$ cat config.mk
export PLATFORM = asap7
export DESIGN_NAME = instruction_encoder_loader_flat
export DESIGN_NICKNAME = d
export VERILOG_FILES = /design/src/rtl/instruction_encoder_loader_if.sv /design/src/rtl/instruction_encoder_loader.sv /design/src/flat_wrapper.sv
export SDC_FILE = /design/constraint.sdc
export NUM_CORES = 1
export LEC_CHECK = 0
export BUFFER_PORTS_ARGS = -buffer_cell BUFx2_ASAP7_75t_R
export CELL_PAD_IN_SITES_DETAIL_PLACEMENT = 1
export CELL_PAD_IN_SITES_GLOBAL_PLACEMENT = 2
export CORE_MARGIN = 1.5
export CORE_UTILIZATION = 31
export CORNER = TC
export CTS_CLUSTER_SIZE = 25
export DETAILED_ROUTE_END_ITERATION = 10
export PLACE_DENSITY_LB_ADDON = 0.1
export SETUP_SLACK_MARGIN = 20.0
export SYNTH_ARGS = -nofsm -noshare
export SYNTH_HDL_FRONTEND = slang
export SYNTH_SLANG_ARGS = --single-unit
$ cat constraint.sdc
# times in ps, capacitances in fF
create_clock -name clk -period 375 [get_ports clk]
set_input_delay 93.75 -clock clk [delete_from_list [all_inputs] [get_ports clk]]
set_output_delay 93.75 -clock clk [all_outputs]
set_load 2 [all_outputs]
$ cat src/rtl/instruction_encoder_loader_if.sv
// Operation-entry and instruction-memory write bus for instruction_encoder_loader.
// The master drives sessions and operation fields; the slave (the loader) drives memory writes.
interface instruction_encoder_loader_if #(
  parameter int unsigned ADDR_W = 8
);
  logic              start;
  logic [ADDR_W-1:0] base_addr;
  logic [ADDR_W-1:0] count;
  logic              op_valid;
  logic              op_ready;
  logic [10:0]       ALUCtl_code;
  logic [3:0]        cond_field;
  logic              set_flags;
  logic [3:0]        rd;
  logic [3:0]        rn;
  logic [3:0]        rm;
  logic [7:0]        shift;
  logic [3:0]        rotate;
  logic [7:0]        immediateValue;
  logic [23:0]       br_address;
  logic [11:0]       dt_address;
  logic              imem_wr_en;
  logic [ADDR_W-1:0] imem_addr;
  logic [31:0]       imem_wdata;
  logic              busy;
  logic              done;
  logic              bad_op;

  modport master (
    output start, base_addr, count, op_valid, ALUCtl_code, cond_field, set_flags,
           rd, rn, rm, shift, rotate, immediateValue, br_address, dt_address,
    input  op_ready, imem_wr_en, imem_addr, imem_wdata, busy, done, bad_op
  );

  modport slave (
    input  start, base_addr, count, op_valid, ALUCtl_code, cond_field, set_flags,
           rd, rn, rm, shift, rotate, immediateValue, br_address, dt_address,
    output op_ready, imem_wr_en, imem_addr, imem_wdata, busy, done, bad_op
  );
endinterface

$ cat src/rtl/instruction_encoder_loader.sv
// Encodes decoded operation fields into 32-bit instruction words and writes them to instruction memory.
// Optional INSTR_ENC_CHECKSUM_EN adds a per-session XOR checksum output.
module instruction_encoder_loader #(
  parameter int unsigned ADDR_W = 8
) (
  input  logic                          clk,
  input  logic                          reset,
  instruction_encoder_loader_if.slave   bus
`ifdef INSTR_ENC_CHECKSUM_EN
  ,
  output logic [31:0]                   checksum
`endif
);

  localparam logic [1:0] StIdle   = 2'd0;
  localparam logic [1:0] StAccept = 2'd1;
  localparam logic [1:0] StWrite  = 2'd2;
  localparam logic [1:0] StDone   = 2'd3;

  localparam logic [1:0] LoReg = 2'd0;
  localparam logic [1:0] LoImm = 2'd1;
  localparam logic [1:0] LoDt  = 2'd2;

  logic [1:0]        state_q, state_d;
  logic [ADDR_W-1:0] addr_q, addr_d;
  logic [ADDR_W-1:0] remaining_q, remaining_d;
  logic [31:0]       word_q, word_d;
  logic              bad_q, bad_d;

  logic              enc_ok;
  logic              is_branch;
  logic [1:0]        lo_sel;
  logic [7:0]        hi;
  logic [19:0]       lo;
  logic [31:0]       enc_word;

  // Field layout mirrors the CPU decoder; compare/test ops force S=1.
  always_comb begin
    enc_ok    = 1'b1;
    is_branch = 1'b0;
    lo_sel    = LoReg;
    hi        = 8'h00;
    case (bus.ALUCtl_code)
      11'd0:   hi = {7'b0000100, bus.set_flags};
      11'd1:   begin hi = {7'b0010100, bus.set_flags}; lo_sel = LoImm; end
      11'd2:   hi = {7'b0000010, bus.set_flags};
      11'd3:   hi = {7'b0000000, bus.set_flags};
      11'd4:   hi = {7'b0001100, bus.set_flags};
      11'd5:   hi = {7'b0000001, bus.set_flags};
      11'd6:   hi = {7'b0001101, bus.set_flags};
      11'd7:   hi = {7'b0001111, bus.set_flags};
      11'd8:   hi = 8'b00010101;
      11'd9:   hi = 8'b00010001;
      11'd10:  hi = 8'b00010011;
      11'd11:  hi = {7'b0001110, bus.set_flags};
      11'd12:  begin hi = {7'b0011101, bus.set_flags}; lo_sel = LoImm; end
      11'd13:  begin hi = 8'b00110101; lo_sel = LoImm; end
      11'd41:  begin hi = 8'b01011000; lo_sel = LoDt; end
      11'd42:  begin hi = 8'b01011001; lo_sel = LoDt; end
      11'd31:  is_branch = 1'b1;
      11'd32:  is_branch = 1'b1;
      default: enc_ok = 1'b0;
    endcase

    case (lo_sel)
      LoImm:   lo = {bus.rn, bus.rd, bus.rotate, bus.immediateValue};
      LoDt:    lo = {bus.rn, bus.rd, bus.dt_address};
      default: lo = {bus.rn, bus.rd, bus.shift, bus.rm};
    endcase

    if (is_branch) begin
      enc_word = {bus.cond_field, 3'b101, bus.ALUCtl_code == 11'd32, bus.br_address};
    end else begin
      enc_word = {bus.cond_field, hi, lo};
    end
  end

  always_comb begin
    state_d     = state_q;
    addr_d      = addr_q;
    remaining_d = remaining_q;
    word_d      = word_q;
    bad_d       = 1'b0;
    case (state_q)
      StIdle: begin
        if (bus.start) begin
          addr_d      = bus.base_addr;
          remaining_d = bus.count;
          state_d     = (bus.count == '0) ? StDone : StAccept;
        end
      end
      StAccept: begin
        if (bus.op_valid) begin
          if (enc_ok) begin
            word_d  = enc_word;
            state_d = StWrite;
          end else begin
            bad_d = 1'b1;
          end
        end
      end
      StWrite: begin
        addr_d      = addr_q + 1'b1;
        remaining_d = remaining_q - 1'b1;
        state_d     = (remaining_q == ADDR_W'(1)) ? StDone : StAccept;
      end
      default: state_d = StIdle;
    endcase
  end

  always_ff @(posedge clk or posedge reset) begin
    if (reset) begin
      state_q     <= StIdle;
      addr_q      <= '0;
      remaining_q <= '0;
      word_q      <= '0;
      bad_q       <= 1'b0;
    end else begin
      state_q     <= state_d;
      addr_q      <= addr_d;
      remaining_q <= remaining_d;
      word_q      <= word_d;
      bad_q       <= bad_d;
    end
  end

  // Strobe decodes straight from state so an async reset kills it within the same cycle.
  assign bus.op_ready   = (state_q == StAccept);
  assign bus.imem_wr_en = (state_q == StWrite);
  assign bus.imem_addr  = addr_q;
  assign bus.imem_wdata = word_q;
  assign bus.busy       = (state_q != StIdle);
  assign bus.done       = (state_q == StDone);
  assign bus.bad_op     = bad_q;

`ifdef INSTR_ENC_CHECKSUM_EN
  logic [31:0] chk_q;

  always_ff @(posedge clk or posedge reset) begin
    if (reset) begin
      chk_q <= '0;
    end else if (state_q == StIdle && bus.start) begin
      chk_q <= '0;
    end else if (state_q == StWrite) begin
      chk_q <= chk_q ^ word_q;
    end
  end

  assign checksum = chk_q;
`endif

endmodule

$ cat src/flat_wrapper.sv
// flat-port wrapper written by rule: the top's interface ports become plain ports
module instruction_encoder_loader_flat 
#(
  parameter int unsigned ADDR_W = 8
)
  (clk, reset, bus_start, bus_base_addr, bus_count, bus_op_valid, bus_ALUCtl_code, bus_cond_field, bus_set_flags, bus_rd, bus_rn, bus_rm, bus_shift, bus_rotate, bus_immediateValue, bus_br_address, bus_dt_address, bus_op_ready, bus_imem_wr_en, bus_imem_addr, bus_imem_wdata, bus_busy, bus_done, bus_bad_op);
  instruction_encoder_loader_if #(.ADDR_W(ADDR_W)) bus_i ();
  input  logic clk;
  input  logic reset;
  input wire logic [$bits(bus_i.start)-1:0] bus_start;
  input wire logic [$bits(bus_i.base_addr)-1:0] bus_base_addr;
  input wire logic [$bits(bus_i.count)-1:0] bus_count;
  input wire logic [$bits(bus_i.op_valid)-1:0] bus_op_valid;
  input wire logic [$bits(bus_i.ALUCtl_code)-1:0] bus_ALUCtl_code;
  input wire logic [$bits(bus_i.cond_field)-1:0] bus_cond_field;
  input wire logic [$bits(bus_i.set_flags)-1:0] bus_set_flags;
  input wire logic [$bits(bus_i.rd)-1:0] bus_rd;
  input wire logic [$bits(bus_i.rn)-1:0] bus_rn;
  input wire logic [$bits(bus_i.rm)-1:0] bus_rm;
  input wire logic [$bits(bus_i.shift)-1:0] bus_shift;
  input wire logic [$bits(bus_i.rotate)-1:0] bus_rotate;
  input wire logic [$bits(bus_i.immediateValue)-1:0] bus_immediateValue;
  input wire logic [$bits(bus_i.br_address)-1:0] bus_br_address;
  input wire logic [$bits(bus_i.dt_address)-1:0] bus_dt_address;
  output wire logic [$bits(bus_i.op_ready)-1:0] bus_op_ready;
  output wire logic [$bits(bus_i.imem_wr_en)-1:0] bus_imem_wr_en;
  output wire logic [$bits(bus_i.imem_addr)-1:0] bus_imem_addr;
  output wire logic [$bits(bus_i.imem_wdata)-1:0] bus_imem_wdata;
  output wire logic [$bits(bus_i.busy)-1:0] bus_busy;
  output wire logic [$bits(bus_i.done)-1:0] bus_done;
  output wire logic [$bits(bus_i.bad_op)-1:0] bus_bad_op;
  assign bus_i.start = bus_start;
  assign bus_i.base_addr = bus_base_addr;
  assign bus_i.count = bus_count;
  assign bus_i.op_valid = bus_op_valid;
  assign bus_i.ALUCtl_code = bus_ALUCtl_code;
  assign bus_i.cond_field = bus_cond_field;
  assign bus_i.set_flags = bus_set_flags;
  assign bus_i.rd = bus_rd;
  assign bus_i.rn = bus_rn;
  assign bus_i.rm = bus_rm;
  assign bus_i.shift = bus_shift;
  assign bus_i.rotate = bus_rotate;
  assign bus_i.immediateValue = bus_immediateValue;
  assign bus_i.br_address = bus_br_address;
  assign bus_i.dt_address = bus_dt_address;
  assign bus_op_ready = bus_i.op_ready;
  assign bus_imem_wr_en = bus_i.imem_wr_en;
  assign bus_imem_addr = bus_i.imem_addr;
  assign bus_imem_wdata = bus_i.imem_wdata;
  assign bus_busy = bus_i.busy;
  assign bus_done = bus_i.done;
  assign bus_bad_op = bus_i.bad_op;
  instruction_encoder_loader #(.ADDR_W(ADDR_W)) u_core (.clk(clk), .reset(reset), .bus(bus_i));
endmodule
# Word-level counts from Yosys, hierarchy flattened

Index checks and enable logic that the tools add are counted.

Add/subtract/negate cells: 2
Equal/unequal tests: 26
Multiplexer cells: 19
Reduce and logical (&&, ||, !) cells: 12

Operators with widths:

| operator              | count |
|---|---|
| $pmux W7 S16          | 1 |
| $eq A11 B4 Y1 const B | 6 |
| $eq A11 B3 Y1 const B | 4 |
| $eq A11 B6 Y1 const B | 3 |
| $pmux W8 S2           | 2 |
| $mux W28              | 1 |
| $pmux W12 S2          | 1 |
| $eq A11 B2 Y1 const B | 2 |
| $reduce_or A18 Y1     | 1 |
| $mux W8               | 2 |
| $eq A11 B1 Y1 const B | 1 |
| $eq A11 B5 Y1 const B | 1 |
| $logic_not A11 Y1     | 1 |
| $mux W2               | 5 |
| $add A8 B1 Y8 const B | 1 |
| $eq A8 B1 Y1 const B  | 1 |
| $logic_not A8 Y1      | 1 |
| $sub A8 B1 Y8 const B | 1 |
| $eq A2 B2 Y1 const B  | 3 |
| $pmux W2 S3           | 1 |
| $reduce_and A3 Y1     | 2 |
| $mux W1               | 5 |
| $eq A2 B1 Y1 const B  | 2 |
| $ne A2 B2 Y1 const B  | 2 |
| other kinds (7)       | 9 |

Register bits: 51
Bits of input ports: 104
Output and inout bits: 45
Logic and storage cells: 64

# Longest topological paths before layout

Gate-level depths: netlist of run 1.

Depth in word-level cells: 6
Mapped depth: 8
Depth with buffers taken out: 6

# Worst setup path before layout of run 1

No wires, ideal clock.

Path type: input-to-reg
Start: input bus_ALUCtl_code[7]
End: register u_core.word_q[12] (netlist: u_core.bus.imem_wdata[12])
Setup time: 18.8 ps
Arrival time: 344.3 ps
Data required time: 356.2 ps
Setup slack: 11.9 ps
Stages: 8
Path buffers: 2
Path through: OR5x1 BUFx3 OR5x1 OA22x2 AO31x2 BUFx3 NAND2x1 OA21x2

Longest elaborated chain between the ends: 4
Elaborated cells on any way between the ends: 24
Classes of those cells: eq/ne (17); mux (3); reduce/logical (4)

RTL lines:

| what                                                            | line                              | RTL |
|---|---|---|
| start, declared                                                 | flat_wrapper.sv:14                | `input wire logic [$bits(bus_i.ALUCtl_code)-1:0] bus_ALUCtl_code;` |
| $eq A11 B5 Y1, or another cell as far along                     | instruction_encoder_loader.sv:43  | `case (bus.ALUCtl_code)` |
| $reduce_or A18 Y1 (no line) or $reduce_or A2 Y1 (tied branches) | --                                |  |
| $mux W1                                                         | instruction_encoder_loader.sv:43  |  |
| $reduce_and A3 Y1 (no line) or $mux W28 (tied branches)         | --                                |  |
| end signal, assigned                                            | instruction_encoder_loader.sv:122 | `word_q <= word_d;` |
| end, declared                                                   | instruction_encoder_loader.sv:27  | `logic [31:0] word_q, word_d;` |

Parallel ways exist; a longest one is shown, timed or not.
A chain may end at the register's enable or synchronous reset.

# Worst setup path after layout of run 1

Start: register u_core.state_q[0]
End: output bus_op_ready

Longest elaborated chain between the ends: 1

RTL lines:

| what                   | line                              | RTL |
|---|---|---|
| start, declared        | instruction_encoder_loader.sv:24  | `logic [1:0] state_q, state_d;` |
| start signal, assigned | instruction_encoder_loader.sv:113 | `state_q <= StIdle;` |
| start signal, assigned | instruction_encoder_loader.sv:119 | `state_q <= state_d;` |
| $eq A2 B1 Y1           | instruction_encoder_loader.sv:128 | `assign bus.op_ready = (state_q == StAccept);` |
| end, declared          | flat_wrapper.sv:25                | `output wire logic [$bits(bus_i.op_ready)-1:0] bus_op_ready;` |

No other way between the ends.

==> flow_summary.toml, run 1 <==
[worst_setup_path]
r2r-start = "u_core.state_q[1]"
crit_path_start = "u_core.state_q[0]"
crit_type = "reg -> out"
crit_required_ps = 281
cp-end-kind = "primary output"
slowest_delay_ps = 66
crit_family = "buffers and inverters"
arrival_ps = 248
critical_path.slowest_cell = "DFFASRHQNx1"
cp_max_fo = 14
cp-start-kind = "flop"
worstPathCellList = "BUFx3, INVx1, AND2x2, BUFx2"
worst-path-buf-inv = 3

[route]
vias = 4442
drc = 0
wl_m2_um = 577
topRoutingLayerUsed = "M5"
drtIter0Drc = 68
routedWlPerCell_um = 2.15
m4_length_um = 129
dr.pass1.iters = 4
routed_wl_mm = 1.50
m3_length_um = 686
antenna_left = 0
viasPerCell = 6.38

[floorplan]
start_util = 0.315
fp.dieH_um = 15.9
io_pins = 149
fp.dieArea_um2 = 252
floorplan.rows = 47
core-area_um2 = 163
die_w_um = 15.9

[clock_network]
clk_latency_ps = 61
holdBufCountCts = 0
cts_sinks = 51
cts_tree = "done"
cts_buffers = 5
h-tree-depth = 2
cts_root_buf = "BUFx4"
cts_buffer_depth = 2
path_clk_slew_ps = 30

[finish]
fin_area_um2 = 68.5
final.fill_count = 1137
drive_above_1_share = 0.463
multi_input_area_um2 = 27.4
area_growth_pct = 33.2
layout_commonest_cell = "BUFx2"
antenna_cells = 0
register_area_um2 = 19.3
final_cell_mix = "BUFx2 (149), INVx1 (63), DFFASRHQNx1 (51), TIEHIx1 (51), AND2x2 (42)"
nets = 705

[timing]
slew_headroom = 0.261
worst_pin_slew_ps = 237
rsz0062_at_grt = "no"
setup_tns_ps = 0
hold_ws_ps = 44.7
finClkSkew_ps = 4.18
setup_viol = 0
hold_viol_final = 0
period_share = 0.912
slew_viol_final = 0
clock.fmax_mhz = 2930
period_minus_slack_ps = 342

[synth]
syn_inst = 397
ys_ff_latch = 51
syn_avg_cell_area_um2 = 0.130
ys_seq_area_frac = 0.376
synth_warnings = 1
ys_types = 34
netlist_area_um2 = 51.5

[place]
gp_congestion = 0.557
post-dp-hpwl_mm = 1.21
postPlaceCellArea_um2 = 67.7
io_buffers = 148

[grt]
grtUsageTotal = 0.0732
grt_pass1_vias = 4358
grt_overflow_total = 0
grt_pass1_wl_mm = 2.34
grt_max_degree = 52

[hold_path]
hold_start = "bus_op_valid"
hp-class = "in -> reg"

[power]
ir_worst_vdd_mv = 2.45
leakage_nw = 56.2
power_density_nw_per_um2 = 8620

[outcome]
status = "finished clean"

[run]
cap_violations = 0
layer usage:
layer,global-route usage,up-vias
M7,0,-
M6,0,0
M5,0.0299,0
M4,0.0323,92
M3,0.141,251
M2,0.156,2377
M1,-,1722
Yosys cell counts (all sizes together):
library cell  count  share of area
AND3             13          0.022
NOR3              2         0.0062
AO211             1         0.0045
OR5               3         0.0068
OA211             5          0.011
AND4              3         0.0060
OR3              15          0.026
BUF              24          0.039
AND2             42          0.071
AOI21            19          0.043
OA21             27          0.054
XOR2              4          0.012
AOI22             3         0.0085
XNOR2             1         0.0031
AO22              2         0.0051
AO21             27          0.046
NOR2              8          0.015
INV              64          0.054
OR4               8          0.016
DFFASRHQN        51           0.38
OAI22            16          0.045
OA22              2         0.0057
OAI21             4         0.0091
AO221            13          0.037
NAND2            19          0.032
OA33              1         0.0028
TIEHI             1        0.00085
OR2              10          0.017
AO31              2         0.0091
AO32              7          0.016
what timing repair did:
action                                  in CTS  in global routing
setup buffers                                0                  1
gates resized for setup                      0                  1
endpoints found under the setup margin       1                  2
cells by family (layout without fill, tap and decap cells):
| family | after synthesis | in the layout | synth area share |
|---|---|---|---|
| AO/OA/AOI/OAI | 129 | 129 | 0.297 |
| XOR/XNOR | 5 | 5 | 0.0156 |
| buffers and inverters | 88 | 243 | 0.0932 |
| flip-flops | 51 | 51 | 0.376 |
| other | 1 | 51 | 0.000850 |
| AND/OR/NAND/NOR | 123 | 123 | 0.218 |
state kept, by name, indices dropped and copies added, names as in the netlist:
name	count
u_core.bus.imem_wdata	32
u_core.bus.imem_addr	8
u_core.remaining_q	8
u_core.state_q	2
u_core.bus.bad_op	1
power breakdown:
group | internal [W] | total, W | switching (W)
combinational | 0.000133 | 0.000266 | 0.000134
sequential | 0.000205 | 0.000241 | 0.0000365
clock | 0.0000292 | 0.0000830 | 0.0000539
total | 0.000367 | 0.000591 | 0.000224
through the flow:
step / worst slack [ps] / power, W / cells / util
floorplan: 17.1 / 0.000431 / 447 / -
global placement: -5.13 / 0.000510 / 687 / 0.415
detailed placement: -10.2 / 0.000513 / 687 / 0.415
CTS: 19.0 / 0.000594 / 695 / 0.419
global route: 20.2 / 0.000617 / 696 / 0.420
finish: 33.1 / 0.000591 / 696 / 0.420
final timing paths:
| path | end | slack, ps | depth (start not counted) |
|---|---|---|---|
| worst max-delay path | bus_op_ready | 33 | 4 |
| worst max register to register | u_core.bus.imem_wdata[13] | 85 | 7 |
| worst min register to register | u_core.remaining_q[7] | 57 | 1 |
| worst min-delay path | u_core.bus.bad_op | 45 | 2 |
| min in group asynchronous | u_core.bus.imem_wdata[16] | 80 | 2 |
| max in group asynchronous | u_core.remaining_q[0] | 244 | 2 |
final cells by class:
type / instances / area share
inverters: 64 / 0.0411
clock buffers: 6 / 0.00851
well taps: 94 / 0.0400
multi-input cells: 257 / 0.399
repair buffers: 171 / 0.194
flip-flops and latches: 51 / 0.282
tie cells: 51 / 0.0325
clock inverters: 2 / 0.00213
Power figures use the tool's default switching activity.
==> inputs of run 2 (changes only) <==
--- a/config.mk
+++ b/config.mk
@@ -14,6 +14,7 @@
 export CTS_CLUSTER_SIZE = 25
 export DETAILED_ROUTE_END_ITERATION = 10
 export PLACE_DENSITY_LB_ADDON = 0.1
+export REMOVE_ABC_BUFFERS = 1
 export SETUP_SLACK_MARGIN = 20.0
 export SYNTH_ARGS = -nofsm -noshare
 export SYNTH_HDL_FRONTEND = slang
==> run 2 against run 1 <==
Clock-buffer cell count rose by 1. Via count rose by 0.83%. Combinational power barely moved. Sequential share of layout area fell by 0.13 points. Setup slack improved by 15 ps. Clock power rose by 19%.
==> flow_summary.toml, run 2 (synthesis gave the netlist of run 1 again) <==
[place]
postPlaceCellArea_um2 = 67.8
post-dp-hpwl_mm = 1.22
io_buffers = 148
placed_cells = 691
post-place-ws_ps = -10.6
gp_congestion = 0.543

[finish]
register_area_um2 = 19.3
antenna_cells = 0
layout.cells.non_filler = 700
final_cell_mix = "BUFx2 (148), INVx1 (63), DFFASRHQNx1 (51), TIEHIx1 (51), AND2x2 (42)"
drive_above_1_share = 0.462
fin_area_um2 = 68.9
multi_input_area_um2 = 27.3
nets = 709
largest_reg_flops = 32
final.fill_count = 1117
area_growth_pct = 33.8
layout_commonest_cell = "BUFx2"

[worst_setup_path]
worst-path-buf-inv = 2
rrSetupSlack_ps = 85
critical_path.slowest_cell = "DFFASRHQNx1"
crit_family = "flip-flops"
r2r-start = "u_core.state_q[1]"
cp_max_fo = 5
r2r-end = "u_core.bus.imem_wdata[31]"
crit_type = "reg -> out"
slowest_delay_ps = 77
cp-end-kind = "primary output"
cp-start-kind = "flop"
worstPathCellList = "NAND2x1, INVx1, BUFx2"
crit_required_ps = 281
arrival_ps = 233
r2r_cells = 7

[timing]
hold_ws_ps = 48.6
fin_ws_ps = 48.2
setup_viol = 0
finClkSkew_ps = 4.55
slew_viol_final = 0
rsz0062_at_grt = "no"
slew_headroom = 0.248
worst_pin_slew_ps = 241
period_minus_slack_ps = 327
hold_viol_final = 0
clock.fmax_mhz = 3060
period_share = 0.871

[grt]
grt_overflow_total = 0
grt_pass1_wl_mm = 2.32
grt_max_degree = 52
grtUsageTotal = 0.0734
grt_pass1_vias = 4479

[route]
vias = 4479
routedWlPerCell_um = 2.16
viasPerCell = 6.40
drtIter0Drc = 97
m3_length_um = 695
drc = 0
routed_wl_mm = 1.51
m4_length_um = 113
antenna_left = 0
wl_m2_um = 586
dr.pass1.iters = 4

[hold_path]
worstHoldPathCells = 2
hp-class = "in -> reg"
hold_start = "bus_op_valid"
hold_path_end = "u_core.bus.bad_op"

[floorplan]
fp.dieH_um = 15.9
start_util = 0.315
core-area_um2 = 163
die_w_um = 15.9
floorplan.rows = 47
io_pins = 149
fp.dieArea_um2 = 252

[clock_network]
path_clk_slew_ps = 27
cts_root_buf = "BUFx4"
cts_buffers = 5
post-cts-setup-buffers = 1
ctsResizeCount = 0
h-tree-depth = 2
cts_buffer_depth = 2
holdBufCountCts = 0
cts_sinks = 51
cts_tree = "done"
clk_latency_ps = 61

[power]
leakage_nw = 56.7
power_density_nw_per_um2 = 8800
ir_worst_vdd_mv = 2.54
internal-power_w = 0.000384
power_w = 0.000606
seq_power_share = 0.400
p_sw_w = 0.000222
swShare = 0.367
comb_power_share = 0.437
p_clk_frac = 0.163

[run]
cap_violations = 0

[outcome]
status = "finished clean"
[run 2: cell count changes in the layout (fill, tap and decap cells not counted), sizes merged]
| cell | change |
|---|---|
| BUF | +5 |
| INV | -1 |
[run 2: worst max path at each step]
stage,end,start,slack [ps],depth (start not counted)
3_3_place_gp,u_core.bus.imem_wdata[4],bus_ALUCtl_code[7],-5,8
4_1_cts,bus_imem_wr_en,u_core.state_q[0],42,3
6_report,bus_imem_wr_en,u_core.state_q[0],48,3
3_5_place_dp,u_core.bus.imem_wdata[3],bus_ALUCtl_code[7],-11,8
2_1_floorplan,u_core.bus.imem_addr[7],u_core.state_q[1],-36,6
5_1_grt,bus_imem_wr_en,u_core.state_q[0],34,3
[run 2: per-stage QoR]
stage          TNS, ps  utilization
6_report             0        0.422
5_1_grt              0        0.422
4_1_cts              0        0.422
3_5_place_dp      -112        0.416
3_3_place_gp     -49.3        0.416
2_1_floorplan     -601            -
[run 2: area by class of cell]
class	instances	share of cell area
multi-input cells	257	0.396
flip-flops and latches	51	0.281
repair buffers	175	0.196
inverters	64	0.0409
well taps	94	0.0398
tie cells	51	0.0324
clock buffers	7	0.0129
clock inverters	1	0.00106
[run 2: layer usage]
layer  vias to the layer above  track usage  part of all wire
M7                           -            0                 0
M6                           0            0                 0
M5                           0       0.0351             0.078
M4                         100       0.0240             0.075
M3                         247        0.143              0.46
M2                        2402        0.157              0.39
M1                        1730            -                 -
[run 2: power by group through the flow]
stage                     clock network [W]  registers, W  logic [W]
after floorplan                           0      0.000250   0.000174
after global placement                    0      0.000250   0.000262
after CTS                          0.000101      0.000243   0.000268
after global routing               0.000106      0.000246   0.000281
after detailed placement                  0      0.000250   0.000263
final                             0.0000989      0.000242   0.000265
